==> src/rtl/lighthouse_pkg.sv <==
// Shared constants, state encoding and sync-code helper for the lighthouse pulse decoder.
package lighthouse_pkg;

  localparam int unsigned DefMinPulse   = 25;
  localparam int unsigned DefSweepMax   = 1000;
  localparam int unsigned DefSyncMin    = 2500;
  localparam int unsigned DefSyncOffset = 2865;
  localparam int unsigned DefSyncStep   = 521;
  localparam int unsigned DefPairGap    = 25000;
  localparam int unsigned DefTsW        = 20;

  localparam int unsigned PW_W = 13;

  // Bit positions inside the {skip, data, axis} sync code
  localparam int unsigned SYNC_AXIS = 0;
  localparam int unsigned SYNC_SKIP = 2;

  typedef enum logic [0:0] {StIdle, StHigh} state_e;

  // Count of bin thresholds met; thresholds are elaboration constants, so no divider is built
  function automatic logic [2:0] sync_code_of(input logic [PW_W-1:0] width,
                                               input int unsigned offset,
                                               input int unsigned step);
    logic [2:0] code;
    code = '0;
    for (int unsigned k = 1; k <= 7; k++) begin
      if (32'(width) >= offset + k * step) code = code + 3'd1;
    end
    return code;
  endfunction

endpackage

==> src/rtl/lighthouse_pulse_decoder_if.sv <==
// Sensor-side control/envelope inputs and decoded sync/sweep outputs of one decoder.
interface lighthouse_pulse_decoder_if #(
  parameter int unsigned TS_W = lighthouse_pkg::DefTsW
);
  logic            en;
  logic            envelope;
  logic            sync_valid;
  logic            sync_lighthouse;
  logic [2:0]      sync_code;
  logic            sweep_valid;
  logic            sweep_lighthouse;
  logic            sweep_axis;
  logic [TS_W-1:0] sweep_ts;
  logic [10:0]     sweep_width;

  modport master (
    output en, envelope,
    input  sync_valid, sync_lighthouse, sync_code,
    input  sweep_valid, sweep_lighthouse, sweep_axis, sweep_ts, sweep_width
  );

  modport slave (
    input  en, envelope,
    output sync_valid, sync_lighthouse, sync_code,
    output sweep_valid, sweep_lighthouse, sweep_axis, sweep_ts, sweep_width
  );
endinterface

==> src/rtl/lh_edge_detect.sv <==
// Synchronises the raw envelope pin, normalises it to light = 1 and strobes rise/fall.
module lh_edge_detect #(
  parameter bit ActiveHigh = 1'b1
) (
  input  logic clk_i,
  input  logic rst_i,
  input  logic env_i,
  output logic rise_o,
  output logic fall_o
);
  logic [1:0] sync_q;
  logic       level_q;
  logic       level;

  assign level = ActiveHigh ? sync_q[1] : ~sync_q[1];

  // Reset to the dark pin level so leaving reset never fakes a rise
  always_ff @(posedge clk_i or posedge rst_i) begin
    if (rst_i) begin
      sync_q  <= {2{~ActiveHigh}};
      level_q <= 1'b0;
    end else begin
      sync_q  <= {sync_q[0], env_i};
      level_q <= level;
    end
  end

  assign rise_o = level & ~level_q;
  assign fall_o = ~level & level_q;
endmodule

==> src/rtl/lighthouse_pulse_decoder.sv <==
// Measures envelope pulse widths, decodes sync codes and timestamps the first sweep per sync.
module lighthouse_pulse_decoder #(
  parameter bit          ENV_ACTIVE_HIGH = 1'b1,
  parameter int unsigned MIN_PULSE       = lighthouse_pkg::DefMinPulse,
  parameter int unsigned SWEEP_MAX       = lighthouse_pkg::DefSweepMax,
  parameter int unsigned SYNC_MIN        = lighthouse_pkg::DefSyncMin,
  parameter int unsigned SYNC_OFFSET     = lighthouse_pkg::DefSyncOffset,
  parameter int unsigned SYNC_STEP       = lighthouse_pkg::DefSyncStep,
  parameter int unsigned PAIR_GAP        = lighthouse_pkg::DefPairGap,
  parameter int unsigned TS_W            = lighthouse_pkg::DefTsW
) (
  input logic                       clk,
  input logic                       reset,
  lighthouse_pulse_decoder_if.slave bus
);
  import lighthouse_pkg::*;

  localparam logic [PW_W-1:0] PwSat      = '1;
  localparam logic [PW_W-1:0] MinPw      = PW_W'(MIN_PULSE);
  localparam logic [PW_W-1:0] SweepMaxPw = PW_W'(SWEEP_MAX);
  localparam logic [PW_W-1:0] SyncMinPw  = PW_W'(SYNC_MIN);
  localparam logic [TS_W-1:0] PairGap    = TS_W'(PAIR_GAP);
  localparam logic [TS_W-1:0] AgeMax     = '1;

  logic env_rise, env_fall;

  lh_edge_detect #(
    .ActiveHigh (ENV_ACTIVE_HIGH)
  ) u_edge (
    .clk_i  (clk),
    .rst_i  (reset),
    .env_i  (bus.envelope),
    .rise_o (env_rise),
    .fall_o (env_fall)
  );

  state_e            state_q, state_d;
  logic [PW_W-1:0]   width_q, width_d;
  logic [TS_W-1:0]   now_q, rise_t_q, rise_t_d;
  logic              armed_q, armed_d, armed_lh_q, armed_lh_d, armed_axis_q, armed_axis_d;
  logic [TS_W-1:0]   armed_ref_q, armed_ref_d, armed_age_q, armed_age_d;
  logic              prev_sync_q, prev_sync_d;
  logic [TS_W-1:0]   sync_age_q, sync_age_d;
  logic              sync_valid_q, sync_valid_d, sync_lh_q, sync_lh_d;
  logic [2:0]        sync_code_q, sync_code_d;
  logic              sweep_valid_q, sweep_valid_d, sweep_lh_q, sweep_lh_d;
  logic              sweep_axis_q, sweep_axis_d;
  logic [TS_W-1:0]   sweep_ts_q, sweep_ts_d;
  logic [10:0]       sweep_width_q, sweep_width_d;

  logic [2:0] code;
  logic       pair_lh;
  logic       armed_live;

  assign code       = sync_code_of(width_q, SYNC_OFFSET, SYNC_STEP);
  assign pair_lh    = prev_sync_q && (sync_age_q < PairGap);
  assign armed_live = armed_q && (armed_age_q != AgeMax);

  always_comb begin
    state_d       = state_q;
    width_d       = width_q;
    rise_t_d      = rise_t_q;
    armed_d       = armed_live;
    armed_ref_d   = armed_ref_q;
    armed_lh_d    = armed_lh_q;
    armed_axis_d  = armed_axis_q;
    armed_age_d   = (armed_age_q == AgeMax) ? armed_age_q : armed_age_q + TS_W'(1);
    prev_sync_d   = prev_sync_q;
    sync_age_d    = (sync_age_q == AgeMax) ? sync_age_q : sync_age_q + TS_W'(1);
    sync_valid_d  = 1'b0;
    sync_lh_d     = sync_lh_q;
    sync_code_d   = sync_code_q;
    sweep_valid_d = 1'b0;
    sweep_lh_d    = sweep_lh_q;
    sweep_axis_d  = sweep_axis_q;
    sweep_ts_d    = sweep_ts_q;
    sweep_width_d = sweep_width_q;

    if (!bus.en) begin
      state_d     = StIdle;
      armed_d     = 1'b0;
      prev_sync_d = 1'b0;
    end else begin
      unique case (state_q)
        StIdle: begin
          if (env_rise) begin
            rise_t_d = now_q;
            width_d  = PW_W'(1);
            state_d  = StHigh;
          end
        end
        StHigh: begin
          if (env_fall) begin
            state_d = StIdle;
            if (width_q == PwSat) begin
              armed_d = 1'b0;
            end else if (width_q >= SyncMinPw) begin
              sync_valid_d = 1'b1;
              sync_lh_d    = pair_lh;
              sync_code_d  = code;
              sync_age_d   = '0;
              prev_sync_d  = 1'b1;
              if (!code[SYNC_SKIP]) begin
                armed_d      = 1'b1;
                armed_ref_d  = rise_t_q;
                armed_lh_d   = pair_lh;
                armed_axis_d = code[SYNC_AXIS];
                armed_age_d  = '0;
              end
            end else if (width_q >= MinPw && width_q < SweepMaxPw && armed_live) begin
              sweep_valid_d = 1'b1;
              sweep_lh_d    = armed_lh_q;
              sweep_axis_d  = armed_axis_q;
              // Centre of the sweep, measured from the armed sync's rising edge
              sweep_ts_d    = (rise_t_q - armed_ref_q) + TS_W'(width_q >> 1);
              sweep_width_d = width_q[10:0];
              armed_d       = 1'b0;
            end
          end else if (width_q != PwSat) begin
            width_d = width_q + PW_W'(1);
          end
        end
      endcase
    end
  end

  always_ff @(posedge clk or posedge reset) begin
    if (reset) begin
      state_q       <= StIdle;
      width_q       <= '0;
      now_q         <= '0;
      rise_t_q      <= '0;
      armed_q       <= 1'b0;
      armed_ref_q   <= '0;
      armed_lh_q    <= 1'b0;
      armed_axis_q  <= 1'b0;
      armed_age_q   <= '0;
      prev_sync_q   <= 1'b0;
      sync_age_q    <= '0;
      sync_valid_q  <= 1'b0;
      sync_lh_q     <= 1'b0;
      sync_code_q   <= '0;
      sweep_valid_q <= 1'b0;
      sweep_lh_q    <= 1'b0;
      sweep_axis_q  <= 1'b0;
      sweep_ts_q    <= '0;
      sweep_width_q <= '0;
    end else begin
      state_q       <= state_d;
      width_q       <= width_d;
      now_q         <= now_q + TS_W'(1);
      rise_t_q      <= rise_t_d;
      armed_q       <= armed_d;
      armed_ref_q   <= armed_ref_d;
      armed_lh_q    <= armed_lh_d;
      armed_axis_q  <= armed_axis_d;
      armed_age_q   <= armed_age_d;
      prev_sync_q   <= prev_sync_d;
      sync_age_q    <= sync_age_d;
      sync_valid_q  <= sync_valid_d;
      sync_lh_q     <= sync_lh_d;
      sync_code_q   <= sync_code_d;
      sweep_valid_q <= sweep_valid_d;
      sweep_lh_q    <= sweep_lh_d;
      sweep_axis_q  <= sweep_axis_d;
      sweep_ts_q    <= sweep_ts_d;
      sweep_width_q <= sweep_width_d;
    end
  end

  assign bus.sync_valid       = sync_valid_q;
  assign bus.sync_lighthouse  = sync_lh_q;
  assign bus.sync_code        = sync_code_q;
  assign bus.sweep_valid      = sweep_valid_q;
  assign bus.sweep_lighthouse = sweep_lh_q;
  assign bus.sweep_axis       = sweep_axis_q;
  assign bus.sweep_ts         = sweep_ts_q;
  assign bus.sweep_width      = sweep_width_q;
endmodule
==> src/flat_wrapper.sv <==
// flat-port wrapper written by rule: the top's interface ports become plain ports
module lighthouse_pulse_decoder_flat import lighthouse_pkg::*;
#(
  parameter bit          ENV_ACTIVE_HIGH = 1'b1,
  parameter int unsigned MIN_PULSE       = lighthouse_pkg::DefMinPulse,
  parameter int unsigned SWEEP_MAX       = lighthouse_pkg::DefSweepMax,
  parameter int unsigned SYNC_MIN        = lighthouse_pkg::DefSyncMin,
  parameter int unsigned SYNC_OFFSET     = lighthouse_pkg::DefSyncOffset,
  parameter int unsigned SYNC_STEP       = lighthouse_pkg::DefSyncStep,
  parameter int unsigned PAIR_GAP        = lighthouse_pkg::DefPairGap,
  parameter int unsigned TS_W            = lighthouse_pkg::DefTsW
)
  (clk, reset, bus_en, bus_envelope, bus_sync_valid, bus_sync_lighthouse, bus_sync_code, bus_sweep_valid, bus_sweep_lighthouse, bus_sweep_axis, bus_sweep_ts, bus_sweep_width);
  lighthouse_pulse_decoder_if #(.TS_W(TS_W)) bus_i ();
  input logic clk;
  input logic reset;
  input wire logic [$bits(bus_i.en)-1:0] bus_en;
  input wire logic [$bits(bus_i.envelope)-1:0] bus_envelope;
  output wire logic [$bits(bus_i.sync_valid)-1:0] bus_sync_valid;
  output wire logic [$bits(bus_i.sync_lighthouse)-1:0] bus_sync_lighthouse;
  output wire logic [$bits(bus_i.sync_code)-1:0] bus_sync_code;
  output wire logic [$bits(bus_i.sweep_valid)-1:0] bus_sweep_valid;
  output wire logic [$bits(bus_i.sweep_lighthouse)-1:0] bus_sweep_lighthouse;
  output wire logic [$bits(bus_i.sweep_axis)-1:0] bus_sweep_axis;
  output wire logic [$bits(bus_i.sweep_ts)-1:0] bus_sweep_ts;
  output wire logic [$bits(bus_i.sweep_width)-1:0] bus_sweep_width;
  assign bus_i.en = bus_en;
  assign bus_i.envelope = bus_envelope;
  assign bus_sync_valid = bus_i.sync_valid;
  assign bus_sync_lighthouse = bus_i.sync_lighthouse;
  assign bus_sync_code = bus_i.sync_code;
  assign bus_sweep_valid = bus_i.sweep_valid;
  assign bus_sweep_lighthouse = bus_i.sweep_lighthouse;
  assign bus_sweep_axis = bus_i.sweep_axis;
  assign bus_sweep_ts = bus_i.sweep_ts;
  assign bus_sweep_width = bus_i.sweep_width;
  lighthouse_pulse_decoder #(.ENV_ACTIVE_HIGH(ENV_ACTIVE_HIGH), .MIN_PULSE(MIN_PULSE), .SWEEP_MAX(SWEEP_MAX), .SYNC_MIN(SYNC_MIN), .SYNC_OFFSET(SYNC_OFFSET), .SYNC_STEP(SYNC_STEP), .PAIR_GAP(PAIR_GAP), .TS_W(TS_W)) u_core (.clk(clk), .reset(reset), .bus(bus_i));
endmodule
==> config.mk <==
export PLATFORM = asap7
export DESIGN_NAME = lighthouse_pulse_decoder_flat
export DESIGN_NICKNAME = d
export VERILOG_FILES = /design/src/rtl/lighthouse_pkg.sv /design/src/rtl/lighthouse_pulse_decoder_if.sv /design/src/rtl/lh_edge_detect.sv /design/src/rtl/lighthouse_pulse_decoder.sv /design/src/flat_wrapper.sv
export SDC_FILE = /design/constraint.sdc
export NUM_CORES = 1
export LEC_CHECK = 0
export ABC_AREA = 0
export BUFFER_PORTS_ARGS = -buffer_cell BUFx2_ASAP7_75t_R
export CORE_MARGIN = 1
export CORE_UTILIZATION = 40
export CORNER = BC
export DETAILED_ROUTE_END_ITERATION = 8
export SLEW_MARGIN = 20
export SYNTH_ARGS = -nofsm -noshare
export SYNTH_HDL_FRONTEND = slang
export SYNTH_HIERARCHICAL = 1
export SYNTH_MINIMUM_KEEP_SIZE = 0
export SYNTH_SLANG_ARGS = --single-unit
==> constraint.sdc <==
# times in ps, capacitances in fF
create_clock -name clk -period 740 [get_ports clk]
set_input_delay 185 -clock clk [delete_from_list [all_inputs] [get_ports clk]]
set_output_delay 185 -clock clk [all_outputs]
set_load 2 [all_outputs]
Word-level counts from Yosys, hierarchy flattened:

Index checks and enable logic that the tools add are counted.

* input bits: 4
* register bits after elaboration: 160
* output and inout bits: 39
* latch bits: 0
* bits in read-only memories: 0
* memories kept: 0
* RAM bits: 0
* word-level logic and storage cells: 125

* shift operators: 0
* reductions and logical operators: 10
* div/mod/pow operators: 0
* equal/unequal tests: 12
* mux-type cells: 51
* add/subtract/negate cells: 12
* $lt $le $gt $ge: 11
* bitwise operators: 8
* $mul: 0

Operators by type and width (count)
* 2-to-1 mux 20 bit: 13
* >= comparator 13 bit (second input constant): 5
* adder 20 x 1 -> 20 bit (second input constant): 3
* == test 20 bit (second input constant): 2
* >= comparator 13 x 12 -> 1 bit (second input constant): 3
* 2-to-1 mux 13 bit: 3
* 2-to-1 mux 1 bit: 27
* case mux 13 bit (2 select lines): 1
* adder 20 x 12 -> 20 bit: 1
* < comparator 20 x 15 -> 1 bit (second input constant): 1
* != test 20 bit (second input constant): 1
* subtractor 20 bit: 1
* 2-to-1 mux 3 bit: 6
* adder 3 x 1 -> 3 bit (second input constant): 5
* adder 13 x 1 -> 13 bit (second input constant): 1
* == test 13 bit (second input constant): 1
* >= comparator 13 x 5 -> 1 bit (second input constant): 1
* < comparator 13 x 10 -> 1 bit (second input constant): 1
* != test 13 bit (second input constant): 1
* AND reduction 6 bit: 2
* != test 2 x 1 -> 1 bit (second input constant): 4
* AND reduction 4 bit: 2
* != test 2 bit (second input constant): 3
* NOT 1 bit: 6
* 6 further kinds: 10

Logic depth before layout (Yosys ltp):

Gate-level depths: netlist (run 1).

* depth in word-level cells: 20
* gate-level depth with buffers: 12
* gate-level depth less buffers: 12

Hierarchy:

Netlist (run 1), hierarchy kept.

By module, submodules not included
* lighthouse_pulse_decoder: instances 1, sequential area each 59.516 µm², area an instance 132.926 µm², cells an instance 886
* lh_edge_detect: instances 1, sequential area each 1.137 µm², area an instance 1.589 µm², cells an instance 9

Worst setup path before layout (run 1):

OpenSTA, ideal clock, no wires.

* path type: input to register
* start point: in bus_en
* end point: reg u_core.sweep_ts_q[18] (netlist: u_core/bus.sweep_ts[18])
* path buffers: 2
* data arrival time: 340.0 ps
* required time: 734.1 ps
* setup slack: 394.1 ps
* stages on the path: 10
* setup time: 5.9 ps
* path through: INVx1 -> NOR2x1 -> OAI21x1 -> OR3x1 -> BUFx3 -> INVx1 -> BUFx3 -> AND3x1 -> AOI22x1 -> OA211x2

* longest elaborated chain between the ends: 1

Ends and longest elaborated chain
* from (decl): line flat_wrapper.sv:17 `input wire logic [$bits(bus_i.en)-1:0] bus_en;`
* AND reduction 6 bit (no line)
* to (signal assigned): line lighthouse_pulse_decoder.sv:166 `sweep_ts_q <= sweep_ts_d;`
* to (decl): line lighthouse_pulse_decoder.sv:48 `logic [TS_W-1:0] sweep_ts_q, sweep_ts_d;`

No other way between the ends.
A chain may end at the register's enable or synchronous reset.

Worst setup path in the final report (run 1):

* start point: reg u_core.width_q[3]
* end point: reg u_core.sweep_width_q[9] (netlist: u_core/bus.sweep_width[9])

* longest elaborated chain between the ends: 4
* elaborated cells on any way between the ends: 9
* classes of those cells: order compare (3); eq/ne (1); bitwise (2); reduce/logical (3)

Ends and longest elaborated chain
* from (decl): line lighthouse_pulse_decoder.sv:38 `logic [PW_W-1:0] width_q, width_d;`
* from (signal assigned): line lighthouse_pulse_decoder.sv:150 `width_q <= width_d;`
* >= comparator 13 x 5 -> 1 bit or < comparator 13 x 10 -> 1 bit (tied branches): line lighthouse_pulse_decoder.sv:110 `end else if (width_q >= MinPw && width_q < SweepMaxPw && armed_live) begin`
* logical AND 1 bit (2 in a row): line lighthouse_pulse_decoder.sv:110
* AND reduction 6 bit (no line) (*)
* to (signal assigned): line lighthouse_pulse_decoder.sv:167 `sweep_width_q <= sweep_width_d;`
* to (decl): line lighthouse_pulse_decoder.sv:49 `logic [10:0] sweep_width_q, sweep_width_d;`

Mark *: on every way between the ends. The rest lies on a longest branch, timed or not.

==> results of run 1 <==
[layout make-up]
cell class	count	area (um^2)
Inverter	91	4.053
Tie cell	160	6.998
Sequential cell	160	60.65
Clock buffer	19	3.835
Timing Repair Buffer	46	3.674
Multi-Input combinational cell	604	66.94
Fill cell	1711	178.7
Clock inverter	13	2.406
Tap cell	134	3.907
[per-stage QoR]
step | power (mW) | worst slack, ps | util | hold slack [ps]
floorplan | 0.6562 | 260.5 | - | 30.83
global placement | 0.6811 | 218.7 | 0.4404 | 30.93
detailed placement | 0.6832 | 213.7 | 0.4416 | 31.63
CTS | 0.9885 | 257.3 | 0.4604 | 31.66
global route | 1.016 | 240.4 | 0.4604 | 32.27
finish | 0.9824 | 257.3 | 0.4604 | 31.44
[logic make-up after synthesis]
family,Yosys count,synth area share
flip-flops,160,0.4509
AO/OA/AOI/OAI,203,0.1695
XOR/XNOR,76,0.09072
buffers and inverters,129,0.05083
adder cells (fa/ha/maj),24,0.03046
AND/OR/NAND/NOR,301,0.2069
other,2,0.0006503
[metal layers]
metal,share of wire,vias to the layer above
M6,0,0
M3,0.50,305
M7,0,-
M2,0.42,4795
M4,0.063,36
M1,-,3181
M5,0.016,0
[power by group]
group	total, mW	leakage, nW	internal [mW]	switching [mW]
registers	0.325	17.7	0.281	0.0434
logic	0.352	60.2	0.192	0.160
clock network	0.306	4.76	0.160	0.146
[path summary, 6_finish.rpt]
check / start / to / slack (ps) / cells after the start
min in group asynchronous: reset / u_core/u_edge/sync_q[0] / 122 / 2
min reg2reg: u_core/u_edge/sync_q[0] / u_core/u_edge/sync_q[1] / 31 / 1
max in group asynchronous: reset / u_core/bus.sweep_ts[5] / 468 / 3
max: u_core/width_q[3] / u_core/bus.sweep_width[9] / 257 / 8
min: u_core/u_edge/sync_q[0] / u_core/u_edge/sync_q[1] / 31 / 1
max reg2reg: u_core/width_q[3] / u_core/bus.sweep_width[9] / 257 / 8
[flip-flops by register name, summed over array words and instances, names as in the netlist, 2 cells and up]
name and flops:
u_core/rise_t_q 20, u_core/bus.sweep_ts 20, u_core/armed_ref_q 20, u_core/bus.sweep_width 11
u_core/armed_age_q 20, u_core/sync_age_q 20, u_core/now_q 20, u_core/width_q 13
u_core/u_edge/sync_q 2, u_core/bus.sync_code 3
[cell usage in the layout (no fill, tap or decap), drive strengths merged, types with 33 or more instances in the layout]
cell	synthesis	layout
BUF	38	65
AO21	39	39
XOR2	50	50
DFFASRHQN	160	160
TIEHI	2	160
AND2	68	68
NAND2	70	70
OA21	68	68
INV	91	99
OR3	47	47
AND3	33	33
==> results by group, run 1 <==
STA
  – Finish-stage setup viols: 0
  – Slew of the pin with the lowest slew margin: approximately 190 ps
  – Setup TNS: 0 ps
  – Final hold vios: 0
  – Minimum clock period: 482.7 ps
  – Peak Freq: 2072 MHz
  – Fin crit share: 0.6523
  – Final clock skew: 4.869 ps
  – Slew margin rel.: 0.3918
  – Final max-slew violation count: 0
  – Unrepaired setup endpoints after global routing: false

Clock network
  – CTS tree: done
  – Clock Sinks: 160
  – Worst-Skew Late Latency: 64 ps
  – CTS Buf Count: 17
  – # H-tree levels: 4
  – Post-CTS setup buffers: 0
  – Worst-path clk slew: 15 ps
  – Cts hold-fix bufs: 0
  – Post-CTS sizing: 0
  – Max Root-Sink Buffers: 2
  – Root buffer cell: BUFx4

Min path
  – Hold WC Path Type: reg2reg

Floorplan
  – Core region area: 331.2 um^2
  – Die height: 20.34 um
  – # IOs: 43
  – FP Rows: 67
  – Die area: approximately 410 um^2
  – Die width: roughly 20 um
  – Starting Density: 0.4062

Cells and area
  – Diodes inserted: 0
  – Post-route insts no fill: 1227
  – Design Area, Final: 152.5 um^2
  – # nets final: about 1100
  – Area Growth Syn to Fin: 13.34%
  – Share of cells above drive strength 1: 0.3248

Drt
  – First-pass DRT Iterations: 4
  – Wire length per cell: 1.834 um
  – Antenna-violating nets left: 0
  – Routed wl M4: 141 um
  – Aggregate routed wire length: 2250 um
  – Routed vias/inst: 6.778
  – DRC: 0
  – Initial DRC count: ~250
  – DR WL M3: 1116 um
  – WL M2: 956 um
  – Vias: 8317

Yosys
  – Commonest cells post-synth: 160 x DFFASRHQNx1, 90 x INVx1, 70 x NAND2x1
  – Cell count after synthesis: 895
  – Cell variety after synth: slightly above 40
  – Area leader, netlist: DFFASRHQNx1
  – Async S/R FF share, synth: 1.000
  – YS warnings: 34
  – Dominant synthesized flop cell: DFFASRHQNx1
  – Yosys reg bits: 160
  – Syn_area_per_cell: 0.1503 um^2
  – Synthesized area: around 130 um^2
  – Top-area cell type share of the netlist area: 0.4509
  – Top-count cell post-synth: DFFASRHQNx1
  – Seq/Total Area, Yosys: 0.4509
  – Synth area leaders: DFFASRHQNx1 45%, XOR2x2 5.8%, OA21x2 5.2%, NAND2x1 4.6%, AND2x2 4.4%

Worst setup path
  – CP cell instances: OR3x1, OR4x1, NAND3x1, OR3x1, INVx1, BUFx3, NAND2x1, OA21x2
  – CP bufs+invs: 2
  – CP required: around 800 ps
  – Setup crit end kind: flop
  – Critical Path Fanout Max: 29
  – Most used cell, CP: OR3x1
  – CP Class: reg2reg
  – CP peak stage delay: 97 ps
  – Worst EP arrival: 530 ps
  – Slowest CP cell: INVx1
  – Worst path top cell family by delay: simple AND/OR/NAND/NOR gates
  – Worst Setup Start Kind: flop

GRT
  – GRT M3 Usage: 0.1355
  – Gr usage total: 0.06881
  – Pin count of the biggest net entering global routing: 82
  – M4 Usage GRT: 0.01676
  – Grt total ovfl: 0
  – Vias in the first global route: 7602
  – M2 Use GR: 0.1697
  – GRT busiest layer: M2
  – First-pass GRT wire length: 3716 um

Outcome
  – Status: finished clean

Power and ir drop
  – Static leakage: between 80 and 90 nW
  – Pwr dens: about 6400 nW/um^2
  – Peak supply drop: 2.017 mV

Placed design
  – Final Wtd Congestion: 0.5279
  – Dpl cells: 1195
  – Post-Place Cell Area: 146.2 um^2
  – DP HPWL: 1623 um
  – Port Buf Inserts: 42

Job
  – Max-Cap Viols: 0
No activity file was read; power rests on OpenSTA's default activity.
==> run 2: changes to the inputs <==
Settings changed: ABC_AREA 0 to 1.
Clock period 740 ps to 490 ps, I/O delays scaled along.
==> run 2 against run 1 <==
Worst hold slack worse by 0.51 ps. Clock skew is 0.69 ps higher. Clock power is 51% higher. Count of clock-buffer cells in the layout increased by 1. Via count is 6.0% higher. Synthesized area increased by 8.5%. Fmax grew 38%. Critical path depth increased by 6. Power is 42% higher.
==> results by group, run 2 <==
STA
  – Final clock skew: 5.556 ps (was 4.869 ps)
  – Final max-slew violation count: 0 (unchanged)
  – Slew of the pin with the lowest slew margin: 199.9 ps (was 194.6 ps)
  – Minimum clock period: 349.6 ps (was 482.7 ps)
  – Fin crit share: 0.7135 (was 0.6523)
  – Final hold vios: 0 (unchanged)
  – Peak Freq: 2860 MHz (was 2072 MHz)
  – Min Hold Slack: 30.93 ps (was 31.44 ps)
  – Unrepaired setup endpoints after global routing: false (unchanged)
  – Setup TNS: 0 ps (unchanged)
  – Finish-stage setup viols: 0 (unchanged)
  – Worst setup margin: 140.4 ps (was 257.3 ps)
  – Slew margin rel.: 0.3754 (was 0.3918)

Job
  – Max-Cap Viols: 0 (unchanged)

Placed design
  – Port Buf Inserts: 42 (unchanged)
  – DP HPWL: 1805 um (was 1623 um)
  – Final Wtd Congestion: 0.5592 (was 0.5279)
  – Place WS: 144.2 ps (was 213.7 ps)

Worst setup path
  – CP Class: reg2reg (unchanged)
  – WP depth: 14 (was 8)
  – Worst r2r path cells: 14 (was 8)
  – Slowest CP cell: FAx1 (was INVx1)
  – CP cell instances: FAx1, FAx1, INVx1, FAx1, INVx1, NAND2x1, AOI21x1, AOI21x1, INVx1, NAND2x1, AOI21x1, OAI21x1, NAND2x1, AOI21x1 (was OR3x1, OR4x1, NAND3x1, OR3x1, INVx1, BUFx3, NAND2x1, OA21x2)
  – Worst path top cell family by delay: adder cells (was simple AND/OR/NAND/NOR gates)
  – Critical Path Fanout Max: 5 (was 29)
  – Worst Setup Start Kind: flop (unchanged)
  – Setup crit end kind: flop (unchanged)
  – CP bufs+invs: 3 (was 2)
  – Worst EP arrival: 399 ps (was 530 ps)
  – RR Endpoint: u_core/bus.sweep_ts[19] (was u_core/bus.sweep_width[9])
  – Most used cell, CP: AOI21x1 (was OR3x1)
  – Worst r2r src: u_core/width_q[2] (was u_core/width_q[3])
  – CP peak stage delay: 75 ps (was 97 ps)
  – R2R setup slack: 140 ps (was 257 ps)
  – CP required: 539 ps (was 787 ps)

Min path
  – Hold Path Depth: 1 (unchanged)
  – Hold WC Path Type: reg2reg (unchanged)
  – HP Start: u_core/u_edge/sync_q[0] (unchanged)
  – Hold worst-path end: u_core/u_edge/sync_q[1] (unchanged)

Yosys
  – Top-area cell type share of the netlist area: 0.4157 (was 0.4509)
  – Yosys reg bits: 160 (unchanged)
  – Synthesized area: 145.9 um^2 (was 134.5 um^2)
  – Synth area leaders: DFFASRHQNx1 42%, NOR2x1 7.8%, NAND2x1 7.3%, XOR2x2 6.9%, OAI21x1 5.4% (was DFFASRHQNx1 45%, XOR2x2 5.8%, OA21x2 5.2%, NAND2x1 4.6%, AND2x2 4.4%)
  – Top-count cell post-synth: INVx1 (was DFFASRHQNx1)
  – Syn_area_per_cell: 0.1378 um^2 (was 0.1503 um^2)
  – Seq/Total Area, Yosys: 0.4157 (was 0.4509)
  – Area leader, netlist: DFFASRHQNx1 (unchanged)
  – Async S/R FF share, synth: 1.000 (unchanged)
  – Commonest cells post-synth: 174 x INVx1, 160 x DFFASRHQNx1, 130 x NOR2x1 (was 160 x DFFASRHQNx1, 90 x INVx1, 70 x NAND2x1)
  – Cell count after synthesis: 1059 (was 895)
  – Cell variety after synth: 39 (was 41)
  – Dominant synthesized flop cell: DFFASRHQNx1 (unchanged)
  – YS warnings: 34 (unchanged)

Floorplan
  – Starting Density: 0.4050 (was 0.4062)
  – # IOs: 43 (unchanged)
  – Die area: 445.1 um^2 (was 413.6 um^2)
  – Die height: 21.10 um (was 20.34 um)
  – Die width: 21.10 um (was 20.34 um)
  – Core region area: 360.3 um^2 (was 331.2 um^2)
  – FP Rows: 70 (was 67)

GRT
  – First-pass GRT wire length: 3954 um (was 3716 um)
  – Gr usage total: 0.06688 (was 0.06881)
  – Grt total ovfl: 0 (unchanged)
  – Pin count of the biggest net entering global routing: 76 (was 82)
  – Vias in the first global route: 8214 (was 7602)

Drt
  – Wire length per cell: 1.669 um (was 1.834 um)
  – Antenna-violating nets left: 0 (unchanged)
  – DRC: 0 (unchanged)
  – Aggregate routed wire length: 2355 um (was 2250 um)
  – First-pass DRT Iterations: 3 (was 4)
  – Routed vias/inst: 6.247 (was 6.778)
  – Initial DRC count: 144 (was 251)
  – Vias: 8815 (was 8317)

Clock network
  – Worst-path clk slew: 16 ps (was 15 ps)
  – CTS Buf Count: 17 (unchanged)
  – Worst-Skew Late Latency: 66 ps (was 64 ps)
  – Cts hold-fix bufs: 0 (unchanged)
  – Root buffer cell: BUFx4 (unchanged)
  – Post-CTS setup buffers: 0 (unchanged)
  – Post-CTS sizing: 0 (unchanged)
  – Clock Sinks: 160 (unchanged)
  – # H-tree levels: 4 (unchanged)
  – CTS tree: done (unchanged)
  – Max Root-Sink Buffers: 2 (unchanged)

Outcome
  – Status: finished clean (unchanged)

Power and ir drop
  – Pwr dens: 8509 nW/um^2 (was 6444 nW/um^2)
  – Combinational power share: 0.340 (was 0.358)
  – Internal: 863.8 uW (was 633.1 uW)
  – Power, Total: 1.397 mW (was 982.4 uW)
  – Net Sw Frac: 0.3815 (was 0.3555)
  – Peak supply drop: 2.990 mV (was 2.017 mV)
  – Seq pwr share: 0.329 (was 0.331)
  – Static leakage: 87.50 nW (was 82.60 nW)
  – Clk pwr share: 0.330 (was 0.311)
  – Net Sw Power: 532.8 uW (was 349.3 uW)

Cells and area
  – Footprint of the multi-input gates: 74.39 um^2 (was 66.94 um^2)
  – Diodes inserted: 0 (unchanged)
  – Post-Route Utilization: 0.4556 (was 0.4604)
  – # nets final: 1275 (was 1097)
  – Filler Cell Count: 1872 (was 1711)
  – Share of cells above drive strength 1: 0.1983 (was 0.3248)
  – Area Growth Syn to Fin: 12.50% (was 13.34%)
  – Commonest non-fill, non-tap cell in the layout: INVx1
  – Sequential Area: 60.65 um^2 (unchanged)
  – Most frequent cells in the layout: 173 x INVx1, 160 x DFFASRHQNx1, 160 x TIEHIx1 (was 160 x DFFASRHQNx1, 160 x TIEHIx1, 89 x INVx1)
run 2: cell count changes after synthesis, moves of 35 or more:
| cell | previous run | this run |
|---|---|---|
| NAND2x1 | 70 | 122 |
| AND2x2 | 67 | 32 |
| OAI21x1 | 31 | 68 |
| INVx1 | 90 | 174 |
| OR3x1 | 43 | 2 |
| NOR2x1 | 18 | 130 |
run 2: power by group through the flow:
stage	Clock (mW)	Combinational, mW	Sequential (mW)
global placement	0	0.475	0.468
detailed placement	0	0.477	0.469
finish	0.461	0.476	0.460
CTS	0.469	0.478	0.461
floorplan	0	0.450	0.463
global route	0.485	0.501	0.464
run 2: per-layer routing:
layer | GRT usage | vias to the layer above | routed length, um
M1 | - | 3525 | -
M2 | 0.1635 | 5010 | 1010
M3 | 0.1312 | 249 | 1172
M4 | 0.01859 | 31 | 136
M5 | 0.01442 | 0 | 35
M6 | 0 | 0 | 0
M7 | 0 | - | 0
run 2: area by class of cell:
type | instances | share of cell area
timing repair buffer | 51 | 0.02381
sequential | 160 | 0.3695
multi-input combinational | 690 | 0.4532
clock buffer | 20 | 0.02345
inverter | 178 | 0.04814
clock inverter | 12 | 0.01439
tap | 140 | 0.02487
tie | 160 | 0.04264
run 2: metrics by stage:
stage,area [um^2],std cells
2_1_floorplan,152.8,1217
3_3_place_gp,157.9,1379
3_5_place_dp,157.9,1379
4_1_cts,164.1,1411
5_1_grt,164.1,1411
6_report,164.1,1411
run 2: kinds of logic (layout without fill, tap and decap cells):
group                    after synthesis  after routing  share of synthesized area
AND/OR/NAND/NOR                      382            382                     0.2458
AO/OA/AOI/OAI                        216            216                     0.1583
buffers and inverters                207            261                    0.07475
flip-flops                           160            160                     0.4157
XOR/XNOR                              78             78                    0.08574
adder cells (fa/ha/maj)               14             14                    0.01909
other                                  2            160                  0.0005996
run 2: worst max-delay path by stage:
| stage | from | to | slack (ps) |
|---|---|---|---|
| after floorplan | reset | u_core/armed_age_q[0] | 73 |
| after global placement | u_core/width_q[2] | u_core/bus.sweep_ts[19] | 145 |
| after detailed placement | u_core/width_q[2] | u_core/bus.sweep_ts[19] | 144 |
| after CTS | u_core/width_q[2] | u_core/bus.sweep_ts[19] | 139 |
| after global routing | u_core/width_q[2] | u_core/bus.sweep_ts[17] | 123 |
| final | u_core/width_q[2] | u_core/bus.sweep_ts[19] | 140 |
==> run 3: changes to the inputs <==
Clock period 490 ps to 310 ps, I/O delays scaled along.
==> run 3 against run 2 <==
Sequential share of layout area down 0.75 points. Worst hold slack worse by 21 ps. Die area unchanged. Setup slack worse by 130 ps. Global-route usage up 0.16 points. Final cell count up 3.0%. Non-clock buffer count up 44. Via count up 3.2%. Power up 58%. Fmax up 17%. Register-to-register slack worse by 130 ps. Cell area up 2.1%. Largest cell class unchanged. Largest power group unchanged.
==> results by group, run 3 (synthesis gave the netlist of run 2 again) <==
Outcome
  – Status: finished clean (unchanged)

STA
  – Min Hold Slack: 9.782 ps (was 30.93 ps)
  – Unrepaired setup endpoints after global routing: true (was false)
  – Finish-stage setup viols: 0 (unchanged)
  – Final clock skew: 6.439 ps (was 5.556 ps)
  – Fin crit share: 0.9666 (was 0.7135)
  – Peak Freq: 3337 MHz (was 2860 MHz)
  – Final hold vios: 0 (unchanged)
  – Minimum clock period: 299.7 ps (was 349.6 ps)
  – Slew of the pin with the lowest slew margin: 100.0 ps (was 199.9 ps)
  – Final max-slew violation count: 0 (unchanged)
  – Slew margin rel.: 0.6874 (was 0.3754)

Cells and area
  – Commonest non-fill, non-tap cell in the layout: INVx1 (unchanged)
  – Area Growth Syn to Fin: 14.82% (was 12.50%)
  – Share of cells above drive strength 1: 0.2254 (was 0.1983)
  – Most frequent cells in the layout: 171 x INVx1, 160 x DFFASRHQNx1, 160 x TIEHIx1 (was 173 x INVx1, 160 x DFFASRHQNx1, 160 x TIEHIx1)
  – # nets final: 1319 (was 1275)
  – Design Area, Final: 167.5 um^2 (was 164.1 um^2)
  – Diodes inserted: 0 (unchanged)

Power and ir drop
  – Peak supply drop: 4.544 mV (was 2.990 mV)
  – Pwr dens: 13210 nW/um^2 (was 8509 nW/um^2)
  – Power, Total: 2.212 mW (was 1.397 mW)
  – Static leakage: 93.54 nW (was 87.50 nW)

Drt
  – DRC: 0 (unchanged)
  – Wire length per cell: 1.657 um (was 1.669 um)
  – First-pass DRT Iterations: 3 (unchanged)
  – Routed vias/inst: 6.263 (was 6.247)
  – WL M2: 1036 um (was 1010 um)
  – Antenna-violating nets left: 0 (unchanged)
  – Routed wl M4: 144 um (was 136 um)
  – DR WL M3: 1185 um (was 1172 um)
  – Initial DRC count: 153 (was 144)
  – Aggregate routed wire length: 2407 um (was 2355 um)
  – Vias: 9100 (was 8815)

Worst setup path
  – WP depth: 15 (was 14)
  – CP required: 360 ps (was 539 ps)
  – Worst EP arrival: 350 ps (was 399 ps)
  – Slowest CP cell: FAx1 (unchanged)
  – CP cell instances: INVx2, FAx1, FAx1, INVx1, FAx1, INVx1, NAND2x1, AOI21x1, AOI21x1, INVx1, NAND2x1, AOI21x1, OAI21x1, NAND2x1, AOI21x1 (was FAx1, FAx1, INVx1, FAx1, INVx1, NAND2x1, AOI21x1, AOI21x1, INVx1, NAND2x1, AOI21x1, OAI21x1, NAND2x1, AOI21x1)
  – Setup crit end kind: flop (unchanged)
  – Critical Path Fanout Max: 3 (was 5)
  – Worst Setup Start Kind: flop (unchanged)
  – Worst path top cell family by delay: adder cells (unchanged)
  – Worst r2r path cells: 15 (was 14)
  – CP bufs+invs: 4 (was 3)
  – Most used cell, CP: AOI21x1 (unchanged)
  – CP Class: reg2reg (unchanged)
  – CP peak stage delay: 56 ps (was 75 ps)

GRT
  – First-pass GRT wire length: 4043 um (was 3954 um)
  – M2 Use GR: 0.1681 (was 0.1635)
  – Gr usage total: 0.06846 (was 0.06688)
  – GRT M3 Usage: 0.1344 (was 0.1312)
  – Vias in the first global route: 8275 (was 8214)
  – GRT busiest layer: M2 (unchanged)
  – Grt total ovfl: 0 (unchanged)
  – Pin count of the biggest net entering global routing: 42 (was 76)
  – M4 Usage GRT: 0.01644 (was 0.01859)

Job
  – Max-Cap Viols: 0 (unchanged)

Placed design
  – DP HPWL: 1892 um (was 1805 um)
  – Post-Place Cell Area: 161.5 um^2 (was 157.9 um^2)
  – Final Wtd Congestion: 0.5575 (was 0.5592)
  – Port Buf Inserts: 42 (unchanged)

Floorplan
  – FP Rows: 70 (unchanged)
  – Die area: 445.1 um^2 (unchanged)
  – Die width: 21.10 um (unchanged)
  – Core region area: 360.3 um^2 (unchanged)
  – Die height: 21.10 um (unchanged)
  – # IOs: 43 (unchanged)
  – Starting Density: 0.4050 (unchanged)

Clock network
  – CTS tree: done (unchanged)
  – Clock Sinks: 160 (unchanged)
  – # H-tree levels: 4 (unchanged)
  – Worst-path clk slew: 15 ps (was 16 ps)
  – CTS Buf Count: 17 (unchanged)
  – Root buffer cell: BUFx4 (unchanged)
  – Worst-Skew Late Latency: 65 ps (was 66 ps)
  – Max Root-Sink Buffers: 2 (unchanged)

Min path
  – Hold Path Depth: 1 (unchanged)
  – Hold WC Path Type: in2reg (was reg2reg)
## run 3: cell count changes in the layout (fill, tap and decap cells not counted), moves of 2 or more
cell	delta
BUFx3	+33
INVx2	+2
INVx3	+2
INVx1	-2
BUFx6f	+11
CKINVDCx6p67	-3
## run 3: path summary, 6_finish.rpt
check | start | endpoint | slack (ps)
min | bus_envelope | u_core/u_edge/sync_q[0] | 10
min reg2reg | u_core/u_edge/sync_q[0] | u_core/u_edge/sync_q[1] | 33
max in group asynchronous | reset | u_core/armed_age_q[12] | 198
max | u_core/armed_ref_q[1] | u_core/bus.sweep_ts[19] | 10
max reg2reg | u_core/armed_ref_q[1] | u_core/bus.sweep_ts[19] | 10
min in group asynchronous | reset | u_core/u_edge/sync_q[0] | 13
## run 3: through the flow
step                instances  worst slack, ps    util  TNS, ps
floorplan                1217           -4.573       -   -10.55
global placement         1412          -0.6473  0.4482  -0.6473
detailed placement       1412           -4.008  0.4482   -8.827
CTS                      1444            1.339  0.4627        0
global route             1453           -2.268  0.4650   -4.932
finish                   1453            10.35  0.4650        0
## run 3: what timing repair did
action | in CTS | in global routing
setup buffers | 2 | 9
gates resized for setup | 0 | 2
hold buffers | 0 | 0
pin swaps | 2 | 12
gates cloned | 0 | 0
setup endpoints to repair | 4 | 9
## run 3: power breakdown
group / leakage, nW / internal (mW) / switching [mW] / total, mW
combinational: 71.4 / 0.367 / 0.431 / 0.798
sequential: 17.7 / 0.650 / 0.0700 / 0.720
clock: 4.44 / 0.377 / 0.318 / 0.695
## run 3: cell type report
cell class | count | area (um^2)
multi-input combinational | 690 | 74.39
sequential | 160 | 60.65
tap | 140 | 4.082
clock buffer | 20 | 3.951
timing repair buffer | 95 | 8.398
fill | 1904 | 192.7
tie | 160 | 6.998
clock inverter | 10 | 1.123
inverter | 178 | 7.932
## run 3: worst reg2reg max path, delay by kind of cell, from the launching register on
family / cells / stage delay [ps]
and+or+nand+nor: 3 / 37
buffers and inverters: 4 / 46
DFF: 1 / 42
adders and majority gates: 3 / 102
AOI/OAI and AO/OA: 5 / 59
## run 3: layer usage
layer | up-vias | share of wire
M7 | - | 0
M6 | 0 | 0
M5 | 0 | 0.017
M4 | 34 | 0.060
M3 | 321 | 0.49
M2 | 5134 | 0.43
M1 | 3611 | -
